File: src/rtl/sweep_pkg.sv
// ============================================================================
// Module      : sweep_pkg
// Description : Shared types, constants and MISR step function for sweep
//               controllers.
// Revision    : 1.0 - initial release
// ============================================================================
`default_nettype none

package sweep_pkg;

    typedef enum logic [1:0] {
        ST_IDLE   = 2'd0,
        ST_SETTLE = 2'd1,
        ST_SAMPLE = 2'd2,
        ST_DONE   = 2'd3
    } sweep_state_t;

    localparam logic [15:0] c_DEFAULT_POLY = 16'h1021;

    // Operands are carried at 32 bits; msb selects the feedback tap for the
    // caller's signature width and the caller truncates the result.
    function automatic logic [31:0] misr_next(
        input logic [31:0] sig,
        input logic [31:0] data,
        input logic [31:0] poly,
        input logic [4:0]  msb
    );
        logic [31:0] fb;
        fb = sig[msb] ? poly : 32'd0;
        return (sig << 1) ^ fb ^ data;
    endfunction

endpackage

`default_nettype wire

File: src/rtl/sweep_misr.sv
// ============================================================================
// Module      : sweep_misr
// Description : Multiple-input signature register with synchronous clear and
//               update enable; clear wins over enable.
// Revision    : 1.0 - initial release
// ============================================================================
`default_nettype none

module sweep_misr
    import sweep_pkg::*;
#(
    parameter int               SIG_W = 16,
    parameter int               OUT_W = 1,
    parameter logic [SIG_W-1:0] POLY  = SIG_W'(c_DEFAULT_POLY)
) (
    input  logic             clk,
    input  logic             rst_n,
    input  logic             i_clr,
    input  logic             i_en,
    input  logic [OUT_W-1:0] i_data,
    output logic [SIG_W-1:0] o_sig
);

    logic [SIG_W-1:0] r_sig;
    logic [SIG_W-1:0] w_sig_next;

    assign w_sig_next = SIG_W'(misr_next(32'(r_sig), 32'(i_data), 32'(POLY), 5'(SIG_W - 1)));
    assign o_sig      = r_sig;

    always_ff @(posedge clk or negedge rst_n) begin
        if (!rst_n) begin
            r_sig <= '0;
        end else if (i_clr) begin
            r_sig <= '0;
        end else if (i_en) begin
            r_sig <= w_sig_next;
        end
    end

endmodule

`default_nettype wire

File: src/rtl/sweep_stim_ctrl.sv
// ============================================================================
// Module      : sweep_stim_ctrl
// Description : Exhaustive ascending input sweep with per-pattern settle and
//               MISR compaction of the sampled response. Optional golden
//               signature compare enabled by defining GOLDEN_CMP_EN.
// Revision    : 1.0 - initial release
// ============================================================================
`default_nettype none

module sweep_stim_ctrl
    import sweep_pkg::*;
#(
    parameter int               N_IN   = 5,
    parameter int               OUT_W  = 1,
    parameter int               SETTLE = 1,
    parameter int               SIG_W  = 16,
    parameter logic [SIG_W-1:0] POLY   = SIG_W'(c_DEFAULT_POLY)
) (
    input  logic             CK,
    input  logic             reset,
    input  logic             start,
    input  logic             abort,
    output logic [N_IN-1:0]  pat_o,
    input  logic [OUT_W-1:0] dut_out_i,
    output logic             sample_valid,
    output logic [N_IN-1:0]  sample_pat,
    output logic [OUT_W-1:0] sample_data,
    output logic             busy,
    output logic             done,
    output logic [SIG_W-1:0] signature
`ifdef GOLDEN_CMP_EN
    ,
    input  logic [SIG_W-1:0] golden_sig,
    output logic             mismatch
`endif
);

    localparam int                 c_CNT_W    = (SETTLE > 1) ? $clog2(SETTLE) : 1;
    localparam logic [c_CNT_W-1:0] c_CNT_LOAD = c_CNT_W'(SETTLE - 1);

    sweep_state_t       r_state;
    logic [c_CNT_W-1:0] r_cnt;

    logic w_start_ok;
    logic w_sample_ok;
    logic w_last;

    assign w_start_ok  = !abort && start && (r_state == ST_IDLE || r_state == ST_DONE);
    assign w_sample_ok = !abort && (r_state == ST_SAMPLE);
    assign w_last      = (pat_o == {N_IN{1'b1}});

    sweep_misr #(
        .SIG_W (SIG_W),
        .OUT_W (OUT_W),
        .POLY  (POLY)
    ) u_misr (
        .clk    (CK),
        .rst_n  (reset),
        .i_clr  (w_start_ok),
        .i_en   (w_sample_ok),
        .i_data (dut_out_i),
        .o_sig  (signature)
    );

`ifdef GOLDEN_CMP_EN
    // The signature is updated on the same edge that enters DONE, so the
    // compare must look at the value being loaded, not the current one.
    logic [SIG_W-1:0] w_sig_next;
    assign w_sig_next = SIG_W'(misr_next(32'(signature), 32'(dut_out_i), 32'(POLY), 5'(SIG_W - 1)));
`endif

    always_ff @(posedge CK or negedge reset) begin
        if (!reset) begin
            r_state      <= ST_IDLE;
            r_cnt        <= '0;
            pat_o        <= '0;
            sample_valid <= 1'b0;
            sample_pat   <= '0;
            sample_data  <= '0;
            busy         <= 1'b0;
            done         <= 1'b0;
`ifdef GOLDEN_CMP_EN
            mismatch     <= 1'b0;
`endif
        end else begin
            sample_valid <= 1'b0;
            if (abort) begin
                r_state <= ST_IDLE;
                pat_o   <= '0;
                busy    <= 1'b0;
                done    <= 1'b0;
`ifdef GOLDEN_CMP_EN
                mismatch <= 1'b0;
`endif
            end else begin
                case (r_state)
                    ST_IDLE, ST_DONE: begin
                        if (start) begin
                            r_state <= ST_SETTLE;
                            pat_o   <= '0;
                            r_cnt   <= c_CNT_LOAD;
                            busy    <= 1'b1;
                            done    <= 1'b0;
`ifdef GOLDEN_CMP_EN
                            mismatch <= 1'b0;
`endif
                        end
                    end
                    ST_SETTLE: begin
                        if (r_cnt == '0) begin
                            r_state <= ST_SAMPLE;
                        end else begin
                            r_cnt <= r_cnt - c_CNT_W'(1);
                        end
                    end
                    ST_SAMPLE: begin
                        sample_valid <= 1'b1;
                        sample_pat   <= pat_o;
                        sample_data  <= dut_out_i;
                        // Terminal pattern is caught before incrementing, so
                        // pat_o never wraps.
                        if (w_last) begin
                            r_state <= ST_DONE;
                            busy    <= 1'b0;
                            done    <= 1'b1;
`ifdef GOLDEN_CMP_EN
                            mismatch <= (w_sig_next != golden_sig);
`endif
                        end else begin
                            r_state <= ST_SETTLE;
                            pat_o   <= pat_o + N_IN'(1);
                            r_cnt   <= c_CNT_LOAD;
                        end
                    end
                    default: begin
                        r_state <= ST_IDLE;
                    end
                endcase
            end
        end
    end

endmodule

`default_nettype wire

File: config.mk
export PLATFORM = asap7
export DESIGN_NAME = sweep_stim_ctrl
export DESIGN_NICKNAME = d
export VERILOG_FILES = /design/src/rtl/sweep_pkg.sv /design/src/rtl/sweep_misr.sv /design/src/rtl/sweep_stim_ctrl.sv
export SDC_FILE = /design/constraint.sdc
export NUM_CORES = 1
export LEC_CHECK = 0
export BUFFER_PORTS_ARGS = -buffer_cell BUFx4_ASAP7_75t_R
export CAP_MARGIN = 20
export CELL_PAD_IN_SITES_DETAIL_PLACEMENT = 0
export CELL_PAD_IN_SITES_GLOBAL_PLACEMENT = 1
export CORE_MARGIN = 1
export CORE_UTILIZATION = 39
export CORNER = BC
export DETAILED_ROUTE_END_ITERATION = 7
export PLACE_DENSITY = 0.81
export RECOVER_POWER = 25
export SYNTH_ARGS = -nofsm -noshare
export SYNTH_HDL_FRONTEND = slang
export SYNTH_SLANG_ARGS = --single-unit
File: constraint.sdc
# times in ps, capacitances in fF
create_clock -name CK -period 200 [get_ports CK]
set_input_delay 10 -clock CK [delete_from_list [all_inputs] [get_ports CK]]
set_output_delay 10 -clock CK [all_outputs]
set_load 3 [all_outputs]
==> report_table.html, run 1 <==
<table>
<tr><th>Metric</th><th>Value</th></tr>
<tr><th colspan="2">Outcome</th></tr>
<tr><td>Outcome</td><td>complete, no violations</td></tr>
<tr><th colspan="2">GRT</th></tr>
<tr><td>Overflow left after global routing</td><td>0</td></tr>
<tr><td>All-Layer GR Usage</td><td>5.21%</td></tr>
<tr><td>Largest net degree at the start of global routing</td><td>48</td></tr>
<tr><td>First-pass GRT wire length</td><td>639 um</td></tr>
<tr><td>Number of global-route vias before repair</td><td>1,423</td></tr>
<tr><th colspan="2">Synthesis</th></tr>
<tr><td>Post-Synthesis Cells</td><td>155</td></tr>
<tr><td>FF+latch count, synth</td><td>32</td></tr>
<tr><td>Synth warn</td><td>1</td></tr>
<tr><td>Cell area after technology mapping</td><td>23.6 um2</td></tr>
<tr><td>Part of the Yosys area used for sequential elements</td><td>51.3%</td></tr>
<tr><td>Count of distinct cell types in the synthesized netlist</td><td>27</td></tr>
<tr><td>Post-Syn Area per Cell</td><td>0.152 um2</td></tr>
<tr><th colspan="2">Placement</th></tr>
<tr><td># port buffers</td><td>34</td></tr>
<tr><td>Post-detailed-placement cell area</td><td>28.8 um2</td></tr>
<tr><td>Final weighted congestion of routability-driven global placement</td><td>0.498</td></tr>
<tr><td>HPWL Detailed</td><td>287 um</td></tr>
<tr><th colspan="2">Floorplan</th></tr>
<tr><td>Die width</td><td>9.78 um</td></tr>
<tr><td>DIE AREA</td><td>95.7 um2</td></tr>
<tr><td>Initial cell density of the core</td><td>40.5%</td></tr>
<tr><td>Std-Cell Rows</td><td>28</td></tr>
<tr><td>Core outline area</td><td>58.4 um2</td></tr>
<tr><td>Die outline height</td><td>9.78 um</td></tr>
<tr><td>I/O pin total</td><td>35</td></tr>
<tr><th colspan="2">CTS</th></tr>
<tr><td>Number of clock sinks</td><td>32</td></tr>
<tr><td>Maximum clock insertion buffer count</td><td>2</td></tr>
<tr><td>Number of H-tree levels</td><td>2</td></tr>
<tr><td>Number of CTS-inserted buffers</td><td>5</td></tr>
<tr><td>Post-CTS Repair Setup Buffers</td><td>0</td></tr>
<tr><td>Clock latency reported for the late side of the worst-skew pair</td><td>37 ps</td></tr>
<tr><td>TritonCTS clock tree</td><td>done</td></tr>
<tr><td>Clock transition at the register clock pins on the worst setup and hold paths after CTS</td><td>22 ps</td></tr>
<tr><td>Clock Root Buffer</td><td>BUFx2_ASAP7_75t_R</td></tr>
<tr><th colspan="2">Setup path</th></tr>
<tr><td>Required @ worst endpoint</td><td>226 ps</td></tr>
<tr><td>Capturing element type of the critical path</td><td>flop</td></tr>
<tr><td>Critical path class</td><td>flop to flop</td></tr>
<tr><td>Maximum fanout along the worst path</td><td>47</td></tr>
<tr><td>Endpoint arrival time on the critical path</td><td>208 ps</td></tr>
<tr><td>Kind of start point of the critical path</td><td>flop</td></tr>
<tr><th colspan="2">Cells and area</th></tr>
<tr><td>Share of layout cells above drive strength 1</td><td>40.5%</td></tr>
<tr><td>Post-route cell area</td><td>30.0 um2</td></tr>
<tr><td>Antenna fix cells</td><td>0</td></tr>
<tr><td>Number of nets in the layout</td><td>231</td></tr>
<tr><td>Fill count</td><td>327</td></tr>
<tr><td>Growth of design area from synthesis to finish</td><td>27.1%</td></tr>
<tr><th colspan="2">Job</th></tr>
<tr><td>Max Cap Violations</td><td>0</td></tr>
<tr><th colspan="2">STA</th></tr>
<tr><td>Worst Clk Skew</td><td>2.95 ps</td></tr>
<tr><td>Setup repair after global routing missed its margin</td><td>no</td></tr>
<tr><td>Max Clk Rate</td><td>5510 MHz</td></tr>
<tr><td>Total of endpoints with negative setup slack in the final report</td><td>0</td></tr>
<tr><td>Worst slew margin relative to its limit</td><td>66.8%</td></tr>
<tr><td>Final min period</td><td>181 ps</td></tr>
<tr><td>Final worst path period share</td><td>90.7%</td></tr>
<tr><td>Fin. max-slew vios</td><td>0</td></tr>
<tr><td>Number of failing hold endpoints at the final stage</td><td>0</td></tr>
<tr><td>Final-layout worst hold slack</td><td>2.40 ps</td></tr>
<tr><td>Post-Route Setup TNS</td><td>0 ps</td></tr>
<tr><td>Slew at the pin closest to its max-slew limit</td><td>106 ps</td></tr>
<tr><th colspan="2">Power and ir drop</th></tr>
<tr><td>Static Leak</td><td>0.0148 uW</td></tr>
<tr><td>Pwr Total</td><td>600 uW</td></tr>
<tr><td>IR Drop Worst-Case VDD</td><td>4.28 mV</td></tr>
<tr><td>Power per cell area</td><td>20,000 nW/um2</td></tr>
<tr><th colspan="2">Route</th></tr>
<tr><td>Via/cell ratio</td><td>5.52</td></tr>
<tr><td>Post-route antenna net violation count</td><td>0</td></tr>
<tr><td>DRC marker count from the first detailed-route iteration</td><td>67</td></tr>
<tr><td>Wire length after detailed routing</td><td>398 um</td></tr>
<tr><td>Detailed-router iteration count before antenna repair</td><td>4</td></tr>
<tr><td>Routed WL per cell</td><td>1.41 um</td></tr>
<tr><td>Via count</td><td>1,562</td></tr>
<tr><td>DRC violations left</td><td>0</td></tr>
<tr><th colspan="2">Min path</th></tr>
<tr><td>Min-delay worst type</td><td>input pin to flop</td></tr>
</table>
==> state kept, by name, indices dropped and copies added (netlist names) <==
name and count:
busy 1, done 1, pat_o 5, r_state 2, sample_data 1, sample_pat 5, sample_valid 1, u_misr.o_sig 16
==> stage by stage <==
| stage | util (%) | cells | setup WS, ps |
|---|---|---|---|
| finish | 51.4 | 283 | 18.6 |
| global route | 51.4 | 283 | 13.8 |
| CTS | 51.3 | 282 | 14.4 |
| detailed placement | 49.3 | 269 | 16.3 |
| global placement | 49.3 | 269 | 18.2 |
| floorplan | - | 186 | 28.5 |
==> cell usage in the layout, fill, tap and decap left out, types with 3 or more instances in the layout <==
cell and n:
BUFx4_ASAP7_75t_R 34, AO21x1_ASAP7_75t_R 5, DFFASRHQNx1_ASAP7_75t_R 32, NAND2x1_ASAP7_75t_R 21, INVx1_ASAP7_75t_R 33, OA21x2_ASAP7_75t_R 9
OA22x2_ASAP7_75t_R 4, AND2x2_ASAP7_75t_R 3, BUFx2_ASAP7_75t_R 11, TIEHIx1_ASAP7_75t_R 32, OA211x2_ASAP7_75t_R 18, OAI21x1_ASAP7_75t_R 3
NOR2x1_ASAP7_75t_R 3
==> timing repair <==
action                                  4_1_cts  5_1_grt
hold buffers                                  5        1
resized for setup                             0        1
hold endpoints to repair                     35        1
endpoints found under the setup margin        0        1
==> critical path, cell delays in order, from the launching register on <==
cell and delay [ps]:
DFFASRHQNx1_ASAP7_75t_R 45, INVx1_ASAP7_75t_R 12, OR3x2_ASAP7_75t_R 37, INVx5_ASAP7_75t_R 33
OA21x2_ASAP7_75t_R 23, OA22x2_ASAP7_75t_R 16
==> power by group <==
group / switching [uW] / internal [uW] / total, uW
Combinational: 94.9 / 105 / 200
Clock: 82.7 / 81.0 / 164
Sequential: 20.1 / 216 / 236
Total: 198 / 402 / 600
==> metal layers <==
metal,wire [um],GRT usage (%),up-vias
M1,-,-,605
M2,153,11.8,855
M3,191,9.11,72
M4,28,1.93,30
M5,25,3.01,0
M6,0,0,0
M7,0,0,-
==> kinds of logic after synthesis <==
group / after synthesis / synth area share (%)
xor+xnor: 3 / 2.04
simple gates: 33 / 12.8
other cells: 1 / 0.185
compound gates: 43 / 20.8
flops: 32 / 51.3
buf+inv: 42 / 12.3
fa+ha+maj: 1 / 0.555
==> cells in the mapped netlist <==
| master | instances | share of area (%) |
|---|---|---|
| DFFASRHQNx1_ASAP7_75t_R | 32 | 51 |
| AO21x1_ASAP7_75t_R | 5 | 1.9 |
| AOI21x1_ASAP7_75t_R | 2 | 0.99 |
| OR4x1_ASAP7_75t_R | 2 | 0.86 |
| AOI22x1_ASAP7_75t_R | 1 | 0.62 |
| OR3x2_ASAP7_75t_R | 1 | 0.43 |
| NAND2x1_ASAP7_75t_R | 21 | 7.8 |
| OAI21x1_ASAP7_75t_R | 3 | 1.5 |
| XOR2x2_ASAP7_75t_R | 1 | 0.68 |
| OA211x2_ASAP7_75t_R | 18 | 8.9 |
| NOR2x1_ASAP7_75t_R | 3 | 1.1 |
| INVx4_ASAP7_75t_R | 1 | 0.37 |
| AND2x2_ASAP7_75t_R | 3 | 1.1 |
| NAND2x2_ASAP7_75t_R | 1 | 0.62 |
| BUFx6f_ASAP7_75t_R | 3 | 1.9 |
| OA21x2_ASAP7_75t_R | 9 | 3.9 |
| MAJx2_ASAP7_75t_R | 1 | 0.56 |
| BUFx3_ASAP7_75t_R | 1 | 0.37 |
| OR3x1_ASAP7_75t_R | 1 | 0.37 |
| INVx1_ASAP7_75t_R | 33 | 6.1 |
| BUFx12f_ASAP7_75t_R | 3 | 3.3 |
| AO22x2_ASAP7_75t_R | 1 | 0.62 |
| TIEHIx1_ASAP7_75t_R | 1 | 0.19 |
| OR2x4_ASAP7_75t_R | 1 | 0.49 |
| XNOR2x2_ASAP7_75t_R | 2 | 1.4 |
| BUFx2_ASAP7_75t_R | 1 | 0.31 |
| OA22x2_ASAP7_75t_R | 4 | 2.5 |
==> final cells by class <==
class	instances	area, um2	share of cell area (%)
sequential	32	12.1	40.4
multi-input combinational	80	8.54	28.4
timing repair buffer	41	3.99	13.3
tap	56	1.63	5.44
inverter	34	1.55	5.15
tie	32	1.40	4.66
clock buffer	7	0.714	2.38
clock inverter	1	0.0729	0.243
==> final timing paths <==
kind | from | end | slack (ps) | cells after the start
worst min register to register | busy | busy | 38 | 1
worst min-delay path | start | r_state[0] | 2 | 3
min in group asynchronous | reset | sample_pat[2] | 12 | 3
worst max register to register | r_state[0] | pat_o[3] | 19 | 5
max in group asynchronous | reset | u_misr.o_sig[1] | 162 | 3
worst max-delay path | r_state[0] | pat_o[3] | 19 | 5
Note: power is estimated with default switching activity, not from simulation.
==> inputs of run 2 (changes only) <==
- MAX_ROUTING_LAYER: not set -> M5
- SETUP_SLACK_MARGIN: not set -> 10.0
==> run 2 against run 1 <==
Compared with the run above: largest power group unchanged; global-route usage rose by 1.7 points; cell area fell by 0.24%; clock power barely moved; clock skew rose by 0.72 ps; sequential share of layout area rose by 0.098 points; critical endpoint unchanged; sequential power barely moved; final cell count fell by 0.35%; clock-buffer cell count did not move; first-iteration DRC count fell by 30%; critical path type unchanged; core utilization fell by 0.12 points; maximum frequency rose by 0.61%.
==> report_table.html, run 2 (synthesized netlist as in run 1, its figures left out) <==
<table>
<tr><th>Metric</th><th>Value</th></tr>
<tr><th colspan="2">STA</th></tr>
<tr><td>Fin. max-slew vios</td><td>0 (unchanged)</td></tr>
<tr><td>Slew at the pin closest to its max-slew limit</td><td>103 ps (-3.75 ps)</td></tr>
<tr><td>Max Clk Rate</td><td>5550 MHz (+0.61%)</td></tr>
<tr><td>Final worst path period share</td><td>90.2% (-0.55 points)</td></tr>
<tr><td>Post-Route Setup TNS</td><td>0 ps (unchanged)</td></tr>
<tr><td>Total of endpoints with negative setup slack in the final report</td><td>0 (unchanged)</td></tr>
<tr><td>Worst Clk Skew</td><td>3.68 ps (+0.724 ps)</td></tr>
<tr><td>Setup repair after global routing missed its margin</td><td>no</td></tr>
<tr><td>Number of failing hold endpoints at the final stage</td><td>0 (unchanged)</td></tr>
<tr><td>Worst slew margin relative to its limit</td><td>67.9% (+1.2 points)</td></tr>
<tr><td>Final min period</td><td>180 ps (-1.10 ps)</td></tr>
<tr><th colspan="2">CTS</th></tr>
<tr><td>TritonCTS clock tree</td><td>done</td></tr>
<tr><td>Number of clock sinks</td><td>32 (unchanged)</td></tr>
<tr><td>Maximum clock insertion buffer count</td><td>2 (unchanged)</td></tr>
<tr><td>Clock transition at the register clock pins on the worst setup and hold paths after CTS</td><td>24 ps (+2 ps)</td></tr>
<tr><td>Clock Root Buffer</td><td>BUFx2_ASAP7_75t_R</td></tr>
<tr><td>Post-CTS Repair Setup Buffers</td><td>0 (unchanged)</td></tr>
<tr><td>Number of H-tree levels</td><td>2 (unchanged)</td></tr>
<tr><td>Clock latency reported for the late side of the worst-skew pair</td><td>38 ps (about the same)</td></tr>
<tr><td>Number of CTS-inserted buffers</td><td>5 (unchanged)</td></tr>
<tr><th colspan="2">Power and ir drop</th></tr>
<tr><td>Clock power share</td><td>27.4% (about the same)</td></tr>
<tr><td>Static Leak</td><td>0.0147 uW (-0.29%)</td></tr>
<tr><td>Share of power burned in registers</td><td>39.4% (about the same)</td></tr>
<tr><td>Internal Pwr Total</td><td>402 uW (about the same)</td></tr>
<tr><td>Switching power share of the total</td><td>33.0% (+0.083 points)</td></tr>
<tr><td>Gate power share</td><td>33.2% (about the same)</td></tr>
<tr><td>IR Drop Worst-Case VDD</td><td>3.32 mV (-22%)</td></tr>
<tr><td>Power per cell area</td><td>20,000 nW/um2 (+0.29%)</td></tr>
<tr><td>Pwr Total</td><td>600 uW (about the same)</td></tr>
<tr><td>Switching power total</td><td>198 uW (+0.30%)</td></tr>
<tr><th colspan="2">Cells and area</th></tr>
<tr><td>Flip-flop count of the largest register after layout</td><td>16 (unchanged)</td></tr>
<tr><td>Post-route cell area</td><td>30.0 um2 (-0.24%)</td></tr>
<tr><td>Growth of design area from synthesis to finish</td><td>26.8%</td></tr>
<tr><td>Fill count</td><td>328 (+0.31%)</td></tr>
<tr><td>Share of layout cells above drive strength 1</td><td>40.3% (-0.26 points)</td></tr>
<tr><td>Antenna fix cells</td><td>0 (unchanged)</td></tr>
<tr><td>Commonest cells after routing, fill and taps aside</td><td>BUFx4_ASAP7_75t_R (34), INVx1_ASAP7_75t_R (33), DFFASRHQNx1_ASAP7_75t_R (32), TIEHIx1_ASAP7_75t_R (32), NAND2x1_ASAP7_75t_R (21)</td></tr>
<tr><td>Number of nets in the layout</td><td>230 (-0.43%)</td></tr>
<tr><td>Most common cell after layout, fill and taps aside</td><td>BUFx4_ASAP7_75t_R</td></tr>
<tr><th colspan="2">Placement</th></tr>
<tr><td>Post-detailed-placement cell area</td><td>28.8 um2 (unchanged)</td></tr>
<tr><td># port buffers</td><td>34 (unchanged)</td></tr>
<tr><td>HPWL Detailed</td><td>282 um (-1.7%)</td></tr>
<tr><td>Final weighted congestion of routability-driven global placement</td><td>0.511 (+2.7%)</td></tr>
<tr><th colspan="2">Setup path</th></tr>
<tr><td>Endpoint arrival time on the critical path</td><td>208 ps (about the same)</td></tr>
<tr><td>Register-to-Register Path Depth</td><td>5 (unchanged)</td></tr>
<tr><td>Kind of start point of the critical path</td><td>flop</td></tr>
<tr><td>Slack of the worst reg-to-reg path</td><td>20 ps (about the same)</td></tr>
<tr><td>Reg-to-reg critical path startpoint</td><td>r_state[0]</td></tr>
<tr><td>FF-to-FF End</td><td>pat_o[3]</td></tr>
<tr><td>Required @ worst endpoint</td><td>228 ps (about the same)</td></tr>
<tr><td>Capturing element type of the critical path</td><td>flop</td></tr>
<tr><td>Critical path class</td><td>flop to flop</td></tr>
<tr><td>Maximum fanout along the worst path</td><td>47 (unchanged)</td></tr>
<tr><th colspan="2">Route</th></tr>
<tr><td>DRC violations left</td><td>0 (unchanged)</td></tr>
<tr><td>Post-route antenna net violation count</td><td>0 (unchanged)</td></tr>
<tr><td>Routed WL per cell</td><td>1.40 um (-0.15%)</td></tr>
<tr><td>Detailed-router iteration count before antenna repair</td><td>3 (-1)</td></tr>
<tr><td>DRC marker count from the first detailed-route iteration</td><td>47 (-30%)</td></tr>
<tr><td>Via count</td><td>1,553 (-0.58%)</td></tr>
<tr><td>Wire length after detailed routing</td><td>396 um (-0.50%)</td></tr>
<tr><td>Via/cell ratio</td><td>5.51 (-0.22%)</td></tr>
<tr><th colspan="2">GRT</th></tr>
<tr><td>First-pass GRT wire length</td><td>658 um (+3.0%)</td></tr>
<tr><td>Overflow left after global routing</td><td>0 (unchanged)</td></tr>
<tr><td>Largest net degree at the start of global routing</td><td>48 (unchanged)</td></tr>
<tr><td>Number of global-route vias before repair</td><td>1,456 (+2.3%)</td></tr>
<tr><td>All-Layer GR Usage</td><td>6.93% (+1.7 points)</td></tr>
<tr><th colspan="2">Floorplan</th></tr>
<tr><td>Initial cell density of the core</td><td>40.5% (unchanged)</td></tr>
<tr><td>Std-Cell Rows</td><td>28 (unchanged)</td></tr>
<tr><td>Die outline height</td><td>9.78 um (unchanged)</td></tr>
<tr><td>I/O pin total</td><td>35 (unchanged)</td></tr>
<tr><td>Core outline area</td><td>58.4 um2 (unchanged)</td></tr>
<tr><td>DIE AREA</td><td>95.7 um2 (unchanged)</td></tr>
<tr><td>Die width</td><td>9.78 um (unchanged)</td></tr>
<tr><th colspan="2">Job</th></tr>
<tr><td>Max Cap Violations</td><td>0 (unchanged)</td></tr>
<tr><th colspan="2">Min path</th></tr>
<tr><td>Start point of the worst hold path</td><td>start</td></tr>
<tr><td>Min-delay worst type</td><td>input pin to flop</td></tr>
<tr><td>Hold-critical path endpoint</td><td>r_state[0]</td></tr>
<tr><td>Hold Path Stages</td><td>3 (unchanged)</td></tr>
<tr><th colspan="2">Outcome</th></tr>
<tr><td>Outcome</td><td>complete, no violations</td></tr>
</table>
==> run 2: cell types whose count changed in the layout (fill, tap and decap cells not counted) <==
| cell | previous run | this run |
|---|---|---|
| BUFx2_ASAP7_75t_R | 11 | 10 |
==> run 2: worst max path at each step <==
stage / to / start / slack [ps] / depth (start not counted)
3_5_place_dp: pat_o[3] / r_state[0] / 16 / 5
2_1_floorplan: u_misr.o_sig[0] / r_state[0] / 29 / 6
3_3_place_gp: pat_o[3] / r_state[0] / 18 / 5
4_1_cts: pat_o[3] / r_state[0] / 15 / 5
5_1_grt: pat_o[3] / r_state[0] / 13 / 5
6_report: pat_o[3] / r_state[0] / 20 / 5
==> run 2: power groups by stage <==
stage          Combinational, uW  Sequential, uW  Clock [uW]
2_1_floorplan                128             240           0
3_3_place_gp                 198             242           0
3_5_place_dp                 199             242           0
4_1_cts                      201             236         168
5_1_grt                      208             238         174
6_report                     199             236         165
==> run 2: cell type report <==
cell class              instances  area, um2  area share, %
inverters                      34       1.55           5.16
flip-flops and latches         32       12.1           40.5
clock inverters                 1     0.0729          0.243
tie cells                      32       1.40           4.67
clock buffers                   7      0.714           2.38
multi-input cells              80       8.54           28.5
repair buffers                 40       3.92           13.1
well taps                      56       1.63           5.45
==> run 2: per-layer routing <==
layer | wire, um | GRT usage, % | up-vias
M1 | - | - | 603
M2 | 159 | 12.2 | 841
M3 | 195 | 9.92 | 78
M4 | 19 | 1.38 | 31
M5 | 22 | 2.75 | 0
M6 | 0 | - | 0
M7 | 0 | - | -
==> run 2: repair_timing <==
action                     4_1_cts  5_1_grt
hold buffers                     5        0
resized for setup                0        1
setup endpoints to repair        0        7
hold endpoints to repair        35        0
==> run 2: stage by stage <==
step                      std cells  util (%)  setup slack, ps  hold WS, ps
final                           282      51.3             19.7         1.11
after global routing            282      51.3             13.1        0.192
after CTS                       282      51.3             15.0        0.450
after detailed placement        269      49.3             16.3         22.4
after global placement          269      49.3             17.8         22.2
after floorplan                 186         -             28.5        -6.90
==> run 2: worst max-delay path, cell delays in order (launching register included) <==
cell and delay (ps):
DFFASRHQNx1_ASAP7_75t_R 45, INVx1_ASAP7_75t_R 12, OR3x2_ASAP7_75t_R 36, INVx5_ASAP7_75t_R 33
OA21x2_ASAP7_75t_R 23, OA22x2_ASAP7_75t_R 16
